File: config.mk
export PLATFORM = ihp-sg13g2
export DESIGN_NAME = seg_scan_controller
export DESIGN_NICKNAME = d
export VERILOG_FILES = /design/src/rtl/seg_scan_controller.sv
export SDC_FILE = /design/constraint.sdc
export NUM_CORES = 1
export LEC_CHECK = 0
export ABC_AREA = 1
export BUFFER_PORTS_ARGS = -buffer_cell sg13g2_buf_2
export CELL_PAD_IN_SITES_DETAIL_PLACEMENT = 0
export CELL_PAD_IN_SITES_GLOBAL_PLACEMENT = 2
export CORE_AREA = 18 18 115 118
export CTS_CLUSTER_DIAMETER = 100
export DETAILED_ROUTE_END_ITERATION = 16
export DIE_AREA = 0 0 133 136
export PLACE_DENSITY = 0.86
export SETUP_SLACK_MARGIN = 0.3
export SLEW_MARGIN = 20
export SYNTH_ARGS = -nofsm -noshare
export SYNTH_HDL_FRONTEND = slang
export SYNTH_SLANG_ARGS = --single-unit
File: constraint.sdc
create_clock -name clk -period 1.4 [get_ports clk]
set_input_delay 0.28 -clock clk [delete_from_list [all_inputs] [get_ports clk]]
set_output_delay 0.28 -clock clk [all_outputs]
set_load 0.03 [all_outputs]
File: src/rtl/seg_scan_controller.sv
// Scan scheduler for time-multiplexed seven-segment digits: blanking dead-time, active-low digit selects,
// frame-synchronous display updates. Optional PWM brightness dimming is enabled by SEG_SCAN_BRIGHTNESS_EN.
module seg_scan_controller #(
    parameter int NUM_DIGITS   = 2,
    parameter int DWELL_CYCLES = 60000,
    parameter int BLANK_CYCLES = 600
) (
    input  logic                    clk,
    input  logic                    reset,
    input  logic                    upd_valid,
    output logic                    upd_ready,
    input  logic [4*NUM_DIGITS-1:0] upd_data,
    input  logic [3:0]              bright,
    output logic [3:0]              digit_val,
    output logic [NUM_DIGITS-1:0]   sel,
    output logic                    frame_tick
);

    localparam int MAX_CYCLES = (DWELL_CYCLES > BLANK_CYCLES) ? DWELL_CYCLES : BLANK_CYCLES;
    localparam int CW         = $clog2(MAX_CYCLES + 1);
    localparam int IW         = $clog2(NUM_DIGITS);

    localparam logic [CW-1:0] DWELL_LAST = CW'(DWELL_CYCLES - 1);
    localparam logic [CW-1:0] BLANK_LAST = CW'(BLANK_CYCLES - 1);
    localparam logic [IW-1:0] IDX_LAST   = IW'(NUM_DIGITS - 1);

    typedef enum logic [0:0] {
        ST_BLANK = 1'b0,
        ST_ON    = 1'b1
    } state_t;

    state_t                  state_r;
    state_t                  state_s;
    logic [CW-1:0]           cnt_r;
    logic [CW-1:0]           cnt_s;
    logic [IW-1:0]           idx_r;
    logic [IW-1:0]           idx_s;
    logic                    boundary_s;
    logic                    entering_on_s;

    logic [4*NUM_DIGITS-1:0] shadow_r;
    logic [4*NUM_DIGITS-1:0] shadow_s;
    logic [4*NUM_DIGITS-1:0] pending_r;
    logic [4*NUM_DIGITS-1:0] pending_s;
    logic                    pending_full_r;
    logic                    pending_full_s;

    logic                    lit_s;
    logic [NUM_DIGITS-1:0]   sel_s;

    logic [NUM_DIGITS-1:0]   sel_r;
    logic [3:0]              digit_val_r;
    logic                    frame_tick_r;
    logic                    upd_ready_r;

    function automatic logic [3:0] nibble_at(input logic [4*NUM_DIGITS-1:0] word,
                                             input logic [IW-1:0]           i);
        logic [3:0] r;
        r = 4'h0;
        for (int k = 0; k < NUM_DIGITS; k++) begin
            if (IW'(k) == i) begin
                r = word[4*k +: 4];
            end else begin
                r = r;
            end
        end
        return r;
    endfunction

    // Scan sequencer: dwell/blank timing and digit index advance.
    always_comb begin
        state_s       = state_r;
        cnt_s         = cnt_r;
        idx_s         = idx_r;
        boundary_s    = 1'b0;
        entering_on_s = 1'b0;
        case (state_r)
            ST_BLANK: begin
                if (cnt_r == BLANK_LAST) begin
                    state_s       = ST_ON;
                    cnt_s         = CW'(0);
                    entering_on_s = 1'b1;
                end else begin
                    cnt_s = cnt_r + CW'(1);
                end
            end
            ST_ON: begin
                if (cnt_r == DWELL_LAST) begin
                    state_s = ST_BLANK;
                    cnt_s   = CW'(0);
                    if (idx_r == IDX_LAST) begin
                        idx_s      = IW'(0);
                        boundary_s = 1'b1;
                    end else begin
                        idx_s = idx_r + IW'(1);
                    end
                end else begin
                    cnt_s = cnt_r + CW'(1);
                end
            end
            default: begin
                state_s = ST_BLANK;
                cnt_s   = CW'(0);
                idx_s   = IW'(0);
            end
        endcase
    end

    // Update path: a full pending buffer blocks new transfers, so commit and load never collide.
    always_comb begin
        shadow_s       = shadow_r;
        pending_s      = pending_r;
        pending_full_s = pending_full_r;
        if (boundary_s && pending_full_r) begin
            shadow_s       = pending_r;
            pending_full_s = 1'b0;
        end else if (upd_valid && !pending_full_r) begin
            pending_s      = upd_data;
            pending_full_s = 1'b1;
        end else begin
            pending_full_s = pending_full_r;
        end
    end

`ifdef SEG_SCAN_BRIGHTNESS_EN
    logic [3:0] pwm_r;
    logic [3:0] pwm_s;

    // PWM phase restarts at every power-on so each visit gets the same duty pattern.
    always_comb begin
        pwm_s = pwm_r;
        if (entering_on_s) begin
            pwm_s = 4'd0;
        end else if (state_r == ST_ON) begin
            pwm_s = pwm_r + 4'd1;
        end else begin
            pwm_s = pwm_r;
        end
        lit_s = ({1'b0, pwm_s} < ({1'b0, bright} + 5'd1));
    end

    // PWM phase register.
    always_ff @(posedge clk) begin
        if (!reset) begin
            pwm_r <= 4'd0;
        end else begin
            pwm_r <= pwm_s;
        end
    end
`else
    logic unused_bright_s;

    assign unused_bright_s = ^bright;
    assign lit_s           = 1'b1 | entering_on_s;
`endif

    // Digit power selects for the state being entered.
    always_comb begin
        sel_s = {NUM_DIGITS{1'b1}};
        for (int k = 0; k < NUM_DIGITS; k++) begin
            if ((state_s == ST_ON) && lit_s && (IW'(k) == idx_s)) begin
                sel_s[k] = 1'b0;
            end else begin
                sel_s[k] = 1'b1;
            end
        end
    end

    // Sequencer and update-buffer state.
    always_ff @(posedge clk) begin
        if (!reset) begin
            state_r        <= ST_BLANK;
            cnt_r          <= CW'(0);
            idx_r          <= IW'(0);
            shadow_r       <= {(4*NUM_DIGITS){1'b0}};
            pending_r      <= {(4*NUM_DIGITS){1'b0}};
            pending_full_r <= 1'b0;
        end else begin
            state_r        <= state_s;
            cnt_r          <= cnt_s;
            idx_r          <= idx_s;
            shadow_r       <= shadow_s;
            pending_r      <= pending_s;
            pending_full_r <= pending_full_s;
        end
    end

    // Output registers, loaded from next-state values so they track the state they describe.
    always_ff @(posedge clk) begin
        if (!reset) begin
            sel_r        <= {NUM_DIGITS{1'b1}};
            digit_val_r  <= 4'h0;
            frame_tick_r <= 1'b0;
            upd_ready_r  <= 1'b1;
        end else begin
            sel_r        <= sel_s;
            digit_val_r  <= nibble_at(shadow_s, idx_s);
            frame_tick_r <= boundary_s;
            upd_ready_r  <= ~pending_full_s;
        end
    end

    assign sel        = sel_r;
    assign digit_val  = digit_val_r;
    assign frame_tick = frame_tick_r;
    assign upd_ready  = upd_ready_r;

endmodule

Word level (Yosys, flattened, before mapping)
Index checks and enable logic that the tools add are counted.

cells by class
  bitwise operators = 4
  $add $sub $neg = 2
  reductions and logical operators = 6
  eq/ne operators = 2
  multiplexer cells = 18

operator list
  cell                     number
  $mux W16                 2
  $pmux W16 S2             1
  $add A16 B1 Y16 const B  1
  $eq A16 B10 Y1 const B   1
  $eq A16 B16 Y1 const B   1
  $mux W1                  12
  $mux W8                  1
  $logic_and A1 B1 Y1      4
  $mux W4                  1
  $not A1 Y1               4
  $pmux W1 S2              1
  $reduce_and A2 Y1        1
  $add A1 B1 Y1 const B    1
  $logic_not A1 Y1         1

word-level totals
  input bits = 15
  logic and storage cells = 42
  output and inout port bits = 8
  register bits = 43

Logic depth before layout (Yosys ltp)
Gate-level depths: netlist of the first run.

  word-level depth = 7
  mapped depth = 11
  depth with buffers taken out = 10

Worst setup path before layout of the first run
Ideal clock, no wire load.

  kind = reg-to-reg
  start = register cnt_r[0]
  end = register cnt_r[14]
  setup time = 0.118 ns
  period minus slack after synthesis = 1.295 ns
  data arrival time = 1.177 ns
  slack = 0.105 ns
  required time = 1.282 ns
  cell stages (with the launch flop) = 10
  path buffers = 0
  cells stage by stage = dfrbpq_1 nand2_2 nor3_2 nand4_1 nor3_2 nand3_1 nor3_2 and2_1 nor2_1 nor2_2

between the ends
  cells in the longest elaborated chain, start to end = 3
  elaborated cells between the ends (all ways) = 6
  classes of those cells = 1 x add/sub; 2 x eq/ne; 3 x mux

ends and longest elaborated chain
  item                                           RTL line  text
  start, declared                                34        logic [CW-1:0] cnt_r;
  start signal, assigned                         180       cnt_r <= cnt_s;
  $add A16 B1 Y16, or another cell as far along  84, 98
  $mux W16, on equally long branches             88, 79
  $pmux W16 S2 (*)                               77        case (state_r)

Every way passes the cells marked *; elsewhere a longest branch is shown, timed or not.
A chain may end at the register's enable or synchronous reset.

Final worst setup path of the first run
  start = register cnt_r[8]
  end = register sel_r[1] (netlist: sel[1])

between the ends
  cells in the longest elaborated chain, start to end = 5
  elaborated cells between the ends (all ways) = 9
  classes of those cells = 2 x eq/ne; 6 x mux; 1 x reduce/logical

ends and longest elaborated chain
  item                                              RTL line  text
  $eq A16 B16 Y1 or $eq A16 B10 Y1 (tied branches)  88, 79
  $mux W1, on equally long branches                 -
  $pmux W1 S2 or $mux W1 (tied branches)            77
  $logic_and A1 B1 Y1 (*)                           161       if ((state_s == ST_ON) && lit_s && (IW'(k) == idx_s)) begin
  $mux W1 (*)                                       161
  end signal, assigned                              191       sel_r <= {NUM_DIGITS{1'b1}};
  end signal, assigned                              196       sel_r <= sel_s;
  end, declared                                     51        logic [NUM_DIGITS-1:0] sel_r;

Marks and branches as above.

==> results of run 1 <==
[area by class of cell]
class,instances,share of cell area
multi-input combinational,125,0.265
inverter,34,0.0431
tie,43,0.0650
clock buffer,9,0.0272
sequential,43,0.440
timing repair buffer,82,0.154
clock inverter,5,0.00567
[layer usage]
layer	wire length, um	vias to the layer above
Metal1	-	920
Metal2	2920	724
Metal5	3	-
Metal4	221	2
Metal3	2770	42
[tightest hold or removal path, stage by stage]
cell and delay, ns:
buf_2 0.06, inv_1 0.03, a21oi_1 0.04
[layout by cell type, fill, tap and decap left out, types with 11 or more instances in the layout]
cell,Yosys,layout
nor2_1,29,19
nand2_1,17,12
o21ai_1,16,16
a21oi_1,15,11
tiehi,1,43
inv_1,34,33
buf_1,5,50
dfrbpq_1,43,40
buf_2,1,27
nor2_2,1,11
nor3_2,3,12
[metrics by stage]
stage | setup slack (ns) | util | std cells | hold WS, ns | instance area [um^2]
6_report | -0.0132 | 0.506 | 341 | 0.208 | 4800
5_1_grt | -0.124 | 0.506 | 341 | 0.181 | 4800
4_1_cts | 0.0657 | 0.487 | 331 | 0.198 | 4620
3_5_place_dp | 0.0122 | 0.438 | 292 | 0.256 | 4150
3_3_place_gp | 0.0352 | 0.438 | 292 | 0.256 | 4150
2_1_floorplan | 0.110 | - | 251 | 0.247 | 3820
[sequential cells by signal, indices dropped and copies added, names as in the netlist]
name / flops
cnt_r: 16
pending_r: 8
shadow_r: 8
digit_val: 4
sel: 2
frame_tick: 1
idx_r: 1
pending_full_r: 1
state_r: 1
upd_ready: 1
[worst max path at each step]
stage	cells past startpoint	to	slack (ns)	from
final	14	sel[1]	-0.01	cnt_r[8]
after global routing	14	state_r	-0.12	cnt_r[12]
after CTS	9	cnt_r[14]	0.07	cnt_r[1]
after detailed placement	12	digit_val[0]	0.01	cnt_r[12]
after global placement	11	digit_val[1]	0.04	cnt_r[12]
after floorplan	9	cnt_r[14]	0.11	cnt_r[1]
[cell families after synthesis]
kind of cell	Yosys count
AO/OA/AOI/OAI	31
buffers and inverters	40
AND/OR/NAND/NOR	92
flip-flops	43
XOR/XNOR	2
other	1
[report_power, final]
group          switching [uW]  internal [uW]
Clock                     275            247
Sequential               10.9           1680
Combinational            49.1           24.0
[what timing repair did]
action / 4_1_cts / 5_1_grt
pin swaps: 11 / 10
gates resized for setup: 25 / 21
setup buffers: 25 / 10
setup endpoints to repair: 27 / 32
[cell usage after synthesis, drive strengths merged]
library cell,n
nor2b,1
nor2,30
nor3,19
and3,1
and2,5
buf,6
o21ai,16
inv,34
xnor2,2
nand3b,1
nand3,2
nand2,18
nand4,6
dfrbpq,43
a21oi,15
nor4,3
nand2b,6
tiehi,1
==> impl_metrics.json, run 1 <==
{
  "status": "complete, but fails checks",
  "violations": "negative setup slack",
  "max_freq_ghz": 0.708,
  "synth_area_leaders": "dfrbpq_1 61%, nor2_1 6.1%, inv_1 5.4%, nor3_1 4.2%, o21ai_1 4.2%",
  "reg2reg_depth": 14,
  "synthMuxAreaShare": 0,
  "drtIter0Drc": 98,
  "syn_to_final_growth_pct": 39.0,
  "cp_common_cell": "buf_1",
  "clkTransAtPathRegs_ns": 0.05,
  "use_metal3": 0.0814,
  "numCtsBuffers": 9,
  "finalWeightedCongestion": 0.471,
  "path_cells": "inv_2, nand2_2, nor2_2, nand4_1, nor3_2, buf_1, buf_1, buf_1, buf_1, buf_1, buf_1, nand2b_1, nand2_2, nand2_1",
  "clk_path_buf_depth": 2,
  "routed_wl_um": 5910,
  "synth-seq-cells": 43,
  "ctsHoldBuffers": 0,
  "grt.total_usage": 0.0484,
  "syn_inst": 209,
  "fin_crit_ns": 1.41,
  "fp.coreArea_um2": 9480,
  "critPathMaxStageDelay_ns": 0.20,
  "fill_cells": 575,
  "h-tree-depth": 3,
  "max_cap_violations": 0,
  "cts_root_buffer": "buf_4",
  "grt_util_metal4": 0.00298,
  "vias_per_cell": 4.95,
  "min_to": "pending_r[2]",
  "p_total_uw": 2280,
  "multi_input_comb_area_um2": 1270,
  "crit_arrival_ns": 1.53,
  "relSlewSlack": 0.901,
  "reg2reg_to": "sel[1]",
  "hold_depth": 3,
  "fanout_violations": 0,
  "grt_max_degree": 9,
  "dieArea_um2": 18100,
  "cp_slowest_cell": "dfrbpq_1",
  "rsz0062_at_grt": "true",
  "dp_hpwl_um": 4100,
  "hold_viol": 0,
  "metal2_usage": 0.114,
  "grt_antenna_before_repair": 0,
  "crit_path_start_kind": "flip-flop",
  "synth_compound_area_frac": 0.0814,
  "num_tap_cells": 0,
  "ios": 23,
  "tightest_slew_ns": 0.247,
  "setup_slack_ns": -0.0132,
  "num_vias": 1688,
  "nNetsFinal": 353,
  "fin_setup_tns_ns": -0.0169,
  "finalSetupViolCount": 2,
  "finClkSkew_ns": 0.00532,
  "grt_pass1_vias": 1702,
  "synth_top_area_cell": "dfrbpq_1",
  "period_share": 1.01,
  "ys_seq_area_frac": 0.610,
  "required_ns": 1.52,
  "busiest_layer": "Metal2",
  "synthXorXnorAreaFrac": 0.00840,
  "cp_top_family": "simple AND/OR/NAND/NOR gates",
  "rows": 26,
  "grt-ovfl-total": 0,
  "end_kind": "flip-flop",
  "yosys.area_share.simple": 0.232,
  "first_pass_iters": 4,
  "p_per_area_nw_per_um2": 476,
  "cp_num_buf_inv": 7,
  "syn_avg_cell_area_um2": 16.5,
  "maxSlewViolCount": 0,
  "start_util": 0.364,
  "crit_path_max_fanout": 2,
  "antenna_cells": 0,
  "yosysTopAreaCellShare": 0.610,
  "yosysWarnings": 1,
  "wl_per_cell_um": 17.3,
  "die_h_um": 136,
  "synth_comb_area_leader": "simple AND/OR/NAND/NOR gates",
  "worst-r2r-setup-slack_ns": -0.01,
  "grt_first_pass_wirelength_um": 9370,
  "tritoncts": "built",
  "hold_class": "input pin to flip-flop",
  "antenna_left": 0,
  "holdCritStartpoint": "upd_data[2]",
  "cts.sinks": 43,
  "power_leakage_uw": 0.311,
  "die_x_um": 133,
  "r2r-start": "cnt_r[8]",
  "ir_drop_uv": 5770,
  "drc": 0,
  "regArea_um2": 2110,
  "synth.distinct_cells": 22,
  "worst_skew_pair.late_latency_ns": 0.23,
  "drive_above_1_share": 0.249,
  "portBuffers": 18,
  "synth_area_um2": 3450,
  "timing_worst_setup_path_type": "flip-flop to flip-flop"
}
(Power assumes the default switching activity.)
==> run 2: changes to the inputs <==
--- a/config.mk
+++ b/config.mk
@@ -7,13 +7,11 @@
 export LEC_CHECK = 0
 export ABC_AREA = 1
 export BUFFER_PORTS_ARGS = -buffer_cell sg13g2_buf_2
-export CELL_PAD_IN_SITES_DETAIL_PLACEMENT = 0
-export CELL_PAD_IN_SITES_GLOBAL_PLACEMENT = 2
-export CORE_AREA = 18 18 115 118
+export CORE_AREA = 18 18 97 100
 export CTS_CLUSTER_DIAMETER = 100
 export DETAILED_ROUTE_END_ITERATION = 16
-export DIE_AREA = 0 0 133 136
-export PLACE_DENSITY = 0.86
+export DIE_AREA = 0 0 115 118
+export PLACE_DENSITY = 0.87
 export SETUP_SLACK_MARGIN = 0.3
 export SLEW_MARGIN = 20
 export SYNTH_ARGS = -nofsm -noshare
==> run 2 against run 1 <==
Net effect: the run still ends with negative setup slack unresolved; first-iteration DRC count grew 32%; hold slack is essentially flat; critical endpoint is now shadow_r[5]; sequential cell count is the same; largest power group unchanged; via count grew 3.7%; largest cell class unchanged; clock-buffer cell count grew 2.
==> impl_metrics.json, run 2 (same netlist as run 1, synthesis figures left out) <==
{
  "nNetsFinal": 341,
  "ir_drop_uv": 5910,
  "largest_reg_flops": 16,
  "hold_viol": 0,
  "wl_metal2_um": 3470,
  "wl_metal4_um": 482,
  "finalSetupViolCount": 20,
  "numCtsBuffers": 9,
  "p_total_uw": 2300,
  "grt_pass1_vias": 1684,
  "grt-ovfl-total": 0,
  "path_cells": "inv_2, nand2b_1, nor2_1, nand4_1, buf_1, nor3_2, nand4_1, buf_2, o21ai_1, buf_1, nor2_1",
  "fill_cells": 248,
  "fanout_violations": 0,
  "violations": "negative setup slack",
  "grt_first_pass_wirelength_um": 10100,
  "tightest_slew_ns": 0.226,
  "setup_slack_ns": -0.150,
  "p_per_area_nw_per_um2": 495,
  "reg.largest.list": "cnt_r x16, pending_r x8, shadow_r x8",
  "period_share": 1.11,
  "clkTransAtPathRegs_ns": 0.05,
  "final_common_cell": "buf_1",
  "rows": 21,
  "start_util": 0.553,
  "cts_root_buffer": "buf_4",
  "drtIter0Drc": 129,
  "crit_path_start_kind": "flip-flop",
  "status": "complete, but fails checks",
  "syn_to_final_growth_pct": 34.3,
  "critPathMaxStageDelay_ns": 0.19,
  "crit_arrival_ns": 1.67,
  "die_x_um": 115,
  "fin_cells": 331,
  "final_cell_mix": "47 x buf_1, 43 x tiehi, 38 x dfrbpq_1, 32 x inv_1, 24 x buf_2",
  "top_register": "cnt_r",
  "finClkSkew_ns": 0.00578,
  "num_tap_cells": 0,
  "worst_skew_pair.late_latency_ns": 0.23,
  "grt_antenna_before_repair": 0,
  "dp_hpwl_um": 4160,
  "grt.total_usage": 0.0684,
  "place_ws_ns": -0.0351,
  "required_ns": 1.52,
  "dieArea_um2": 13600,
  "relSlewSlack": 0.910,
  "cp_num_buf_inv": 4,
  "drc": 0,
  "cts.sinks": 43,
  "power_leakage_uw": 0.133,
  "die_h_um": 118,
  "clk_path_buf_depth": 2,
  "cp_top_family": "simple AND/OR/NAND/NOR gates",
  "cp_slowest_cell": "dfrbpq_2",
  "portBuffers": 18,
  "max_cap_violations": 0,
  "timing_worst_setup_path_type": "flip-flop to flip-flop",
  "antenna_left": 0,
  "hold_depth": 3,
  "finalWeightedCongestion": 0.478,
  "fin_setup_tns_ns": -1.06,
  "fp.coreArea_um2": 6250,
  "h-tree-depth": 3,
  "reg2reg_depth": 11,
  "crit_cells": 11,
  "first_pass_iters": 4,
  "rsz0062_at_grt": "true",
  "routed_wl_um": 6600,
  "crit_path_max_fanout": 7,
  "dp_cells": 283,
  "num_vias": 1751,
  "vias_per_cell": 5.29,
  "grt_max_degree": 9,
  "tritoncts": "built",
  "fin_crit_ns": 1.55,
  "end_kind": "flip-flop",
  "ctsHoldBuffers": 0,
  "ios": 23,
  "metal3WireLength_um": 2650,
  "max_freq_ghz": 0.645,
  "maxSlewViolCount": 0,
  "antenna_cells": 0,
  "placed_cell_area_um2": 4070,
  "design_area_um2": 4640,
  "drive_above_1_share": 0.248,
  "hold_class": "input pin to flip-flop",
  "wl_per_cell_um": 19.9
}
-- run 2: area by class of cell --
cell class / instances / area, um^2 / share of cell area
clock buffers: 11 / 145 / 0.0313
clock inverters: 5 / 27.2 / 0.00586
multi-input cells: 125 / 1280 / 0.275
tie cells: 43 / 312 / 0.0672
flip-flops and latches: 43 / 2120 / 0.456
inverters: 34 / 198 / 0.0426
repair buffers: 70 / 568 / 0.122
-- run 2: worst reg2reg max path: stages, from the launching register on --
cell and delay, ns:
dfrbpq_2 0.19, inv_2 0.04, nand2b_1 0.09, nor2_1 0.10
nand4_1 0.14, buf_1 0.11, nor3_2 0.10, nand4_1 0.19
buf_2 0.16, o21ai_1 0.16, buf_1 0.13, nor2_1 0.04
-- run 2: metrics by stage --
| step | hold slack (ns) | utilization |
|---|---|---|
| after floorplan | 0.247 | - |
| after global placement | 0.255 | 0.651 |
| after detailed placement | 0.258 | 0.651 |
| after CTS | 0.204 | 0.722 |
| after global routing | 0.190 | 0.743 |
| final | 0.208 | 0.743 |
-- run 2: worst paths after layout --
check	startpoint	endpoint	slack (ns)
max	cnt_r[12]	shadow_r[5]	-0.15
min	upd_data[5]	pending_r[5]	0.21
max reg2reg	cnt_r[12]	shadow_r[5]	-0.15
min reg2reg	cnt_r[0]	cnt_r[0]	0.27
-- run 2: layer usage --
layer	track usage	share of wire	vias to the layer above
Metal5	0	0	-
Metal4	0.00170	0.073	0
Metal3	0.0962	0.40	87
Metal2	0.184	0.53	764
Metal1	-	-	900
-- run 2: timing repair --
item / CTS / global route
pin swaps: 13 / 16
resized for setup: 28 / 14
hold endpoints to repair: 0 / 0
setup buffers: 24 / 8
endpoints found under the setup margin: 27 / 31
-- run 2: power by group --
part / internal, uW / switching (uW)
registers: 1680 / 11.4
clock network: 262 / 271
logic: 22.3 / 50.9
==> run 3: changes to the inputs <==
--- a/config.mk
+++ b/config.mk
@@ -12,7 +12,7 @@
 export DETAILED_ROUTE_END_ITERATION = 16
 export DIE_AREA = 0 0 115 118
 export PLACE_DENSITY = 0.87
-export SETUP_SLACK_MARGIN = 0.3
+export SETUP_SLACK_MARGIN = 0.02
 export SLEW_MARGIN = 20
 export SYNTH_ARGS = -nofsm -noshare
 export SYNTH_HDL_FRONTEND = slang
==> run 3 against run 2 <==
Net effect: the run now ends clean; core utilization is 4.6 points lower; clock power is 3.8% lower; design area down 6.3%; clock-buffer cell count shrank 2; sequential cell count did not move; sequential share of layout area rose by 3.0 points; wire length down 17%.
==> impl_metrics.json, run 3 (same netlist as run 1, synthesis figures left out) <==
{
  "clockPowerShare": 0.225,
  "drtIter0Drc": 71,
  "hold_viol": 0,
  "die_x_um": 115,
  "cts_root_buffer": "buf_4",
  "h-tree-depth": 3,
  "num_vias": 1571,
  "portBuffers": 18,
  "drive_above_1_share": 0.189,
  "ir_drop_uv": 3030,
  "clk_path_buf_depth": 2,
  "dp_cells": 282,
  "power_frac_comb": 0.032,
  "crit_arrival_ns": 1.48,
  "hold_class": "input pin to flip-flop",
  "drc": 0,
  "end_kind": "flip-flop",
  "die_h_um": 118,
  "grt_pass1_vias": 1519,
  "final_common_cell": "tiehi",
  "place_ws_ns": 0.0641,
  "cp_num_buf_inv": 0,
  "critPathMaxStageDelay_ns": 0.20,
  "antenna_left": 0,
  "grt-ovfl-total": 0,
  "dieArea_um2": 13600,
  "max_cap_violations": 0,
  "timing_worst_setup_path_type": "flip-flop to flip-flop",
  "required_ns": 1.51,
  "power.internal_uw": 1950,
  "tritoncts": "built",
  "cp_common_cell": "nor3_2",
  "top_register": "cnt_r",
  "relSlewSlack": 0.894,
  "first_pass_iters": 4,
  "swShare": 0.144,
  "tightest_slew_ns": 0.267,
  "ios": 23,
  "setup_slack_ns": 0.0308,
  "vias_per_cell": 5.12,
  "fanout_violations": 0,
  "dp_hpwl_um": 4190,
  "grt_max_degree": 9,
  "largest_reg_flops": 16,
  "startpoint": "cnt_r[0]",
  "maxSlewViolCount": 0,
  "max_freq_ghz": 0.730,
  "grt_first_pass_wirelength_um": 8650,
  "routed_wl_um": 5510,
  "finalSetupViolCount": 0,
  "numCtsBuffers": 9,
  "finalWeightedCongestion": 0.478,
  "crit_path_max_fanout": 5,
  "r2r-start": "cnt_r[0]",
  "fin_crit_ns": 1.37,
  "rsz0062_at_grt": "true",
  "power_leakage_uw": 0.142,
  "wl_per_cell_um": 18.0,
  "clkTransAtPathRegs_ns": 0.04,
  "nNetsFinal": 319,
  "worst_skew_pair.late_latency_ns": 0.22,
  "fp.coreArea_um2": 6250,
  "final_cell_mix": "43 x tiehi, 39 x dfrbpq_1, 36 x inv_1, 25 x buf_1, 23 x nor2_1",
  "finClkSkew_ns": 0.00399,
  "period_share": 0.978,
  "p_switching_uw": 327,
  "cp_top_family": "simple AND/OR/NAND/NOR gates",
  "rows": 21,
  "reg.largest.list": "cnt_r x16, pending_r x8, shadow_r x8",
  "cp_slowest_cell": "dfrbpq_2",
  "antenna_cells": 0,
  "syn_to_final_growth_pct": 25.9,
  "path_cells": "nand2_2, nor3_2, nand4_1, nor3_2, nand3_1, nor3_2, and2_1, nor2_1, nor2_2",
  "p_per_area_nw_per_um2": 523,
  "grt.total_usage": 0.0593,
  "pwr-share-seq": 0.743,
  "num_tap_cells": 0,
  "start_util": 0.553,
  "grt_antenna_before_repair": 0,
  "fin_cells": 307,
  "status": "complete, no violations",
  "ctsHoldBuffers": 0,
  "crit_path_start_kind": "flip-flop",
  "holdCritStartpoint": "upd_data[0]",
  "cts.sinks": 43,
  "fill_cells": 285
}
[run 3: layout make-up]
class	instances	area, um^2	share of cell area
Inverter	34	191	0.0438
Clock inverter	5	27.2	0.00626
Clock buffer	9	131	0.0300
Sequential cell	43	2110	0.486
Timing Repair Buffer	48	396	0.0909
Multi-Input combinational cell	125	1180	0.271
Tie cell	43	312	0.0717
[run 3: path summary, 6_finish.rpt]
check | cells past startpoint | endpoint | slack, ns
max | 9 | cnt_r[14] | 0.03
min | 3 | pending_r[0] | 0.22
max reg2reg | 9 | cnt_r[14] | 0.03
min reg2reg | 1 | cnt_r[0] | 0.27
[run 3: power by group through the flow]
| stage | clock network, uW | logic (uW) | registers, uW |
|---|---|---|---|
| 2_1_floorplan | 0 | 42.3 | 1710 |
| 5_1_grt | 577 | 82.1 | 1690 |
| 4_1_cts | 528 | 68.0 | 1690 |
| 3_3_place_gp | 0 | 64.1 | 1710 |
| 3_5_place_dp | 0 | 67.4 | 1710 |
| 6_report | 513 | 72.1 | 1690 |
[run 3: per-layer routing]
| layer | vias to the layer above | track usage | wire length [um] |
|---|---|---|---|
| Metal1 | 857 | - | - |
| Metal4 | 2 | 0.00204 | 267 |
| Metal2 | 663 | 0.147 | 2920 |
| Metal5 | - | 0 | 2 |
| Metal3 | 49 | 0.0932 | 2320 |
[run 3: stage by stage]
step / hold WS, ns / area, um^2 / util / total power [uW] / setup TNS, ns
after floorplan: 0.258 / 3760 / - / 1750 / 0
after global placement: 0.274 / 4020 / 0.643 / 1770 / 0
after detailed placement: 0.275 / 4020 / 0.643 / 1780 / 0
after CTS: 0.211 / 4180 / 0.668 / 2280 / 0
after global routing: 0.206 / 4350 / 0.696 / 2350 / -0.607
final: 0.221 / 4350 / 0.696 / 2280 / 0
[run 3: worst register-to-register path: stages, from the launching register on]
cell and delay, ns:
dfrbpq_2 0.20, nand2_2 0.06, nor3_2 0.15, nand4_1 0.20, nor3_2 0.11, nand3_1 0.13
nor3_2 0.18, and2_1 0.13, nor2_1 0.04, nor2_2 0.04
[run 3: timing repair]
| action | CTS | global route |
|---|---|---|
| gates resized for setup | 0 | 24 |
| setup endpoints to repair | 0 | 19 |
| setup buffers | 0 | 11 |
| hold endpoints to repair | 0 | 0 |
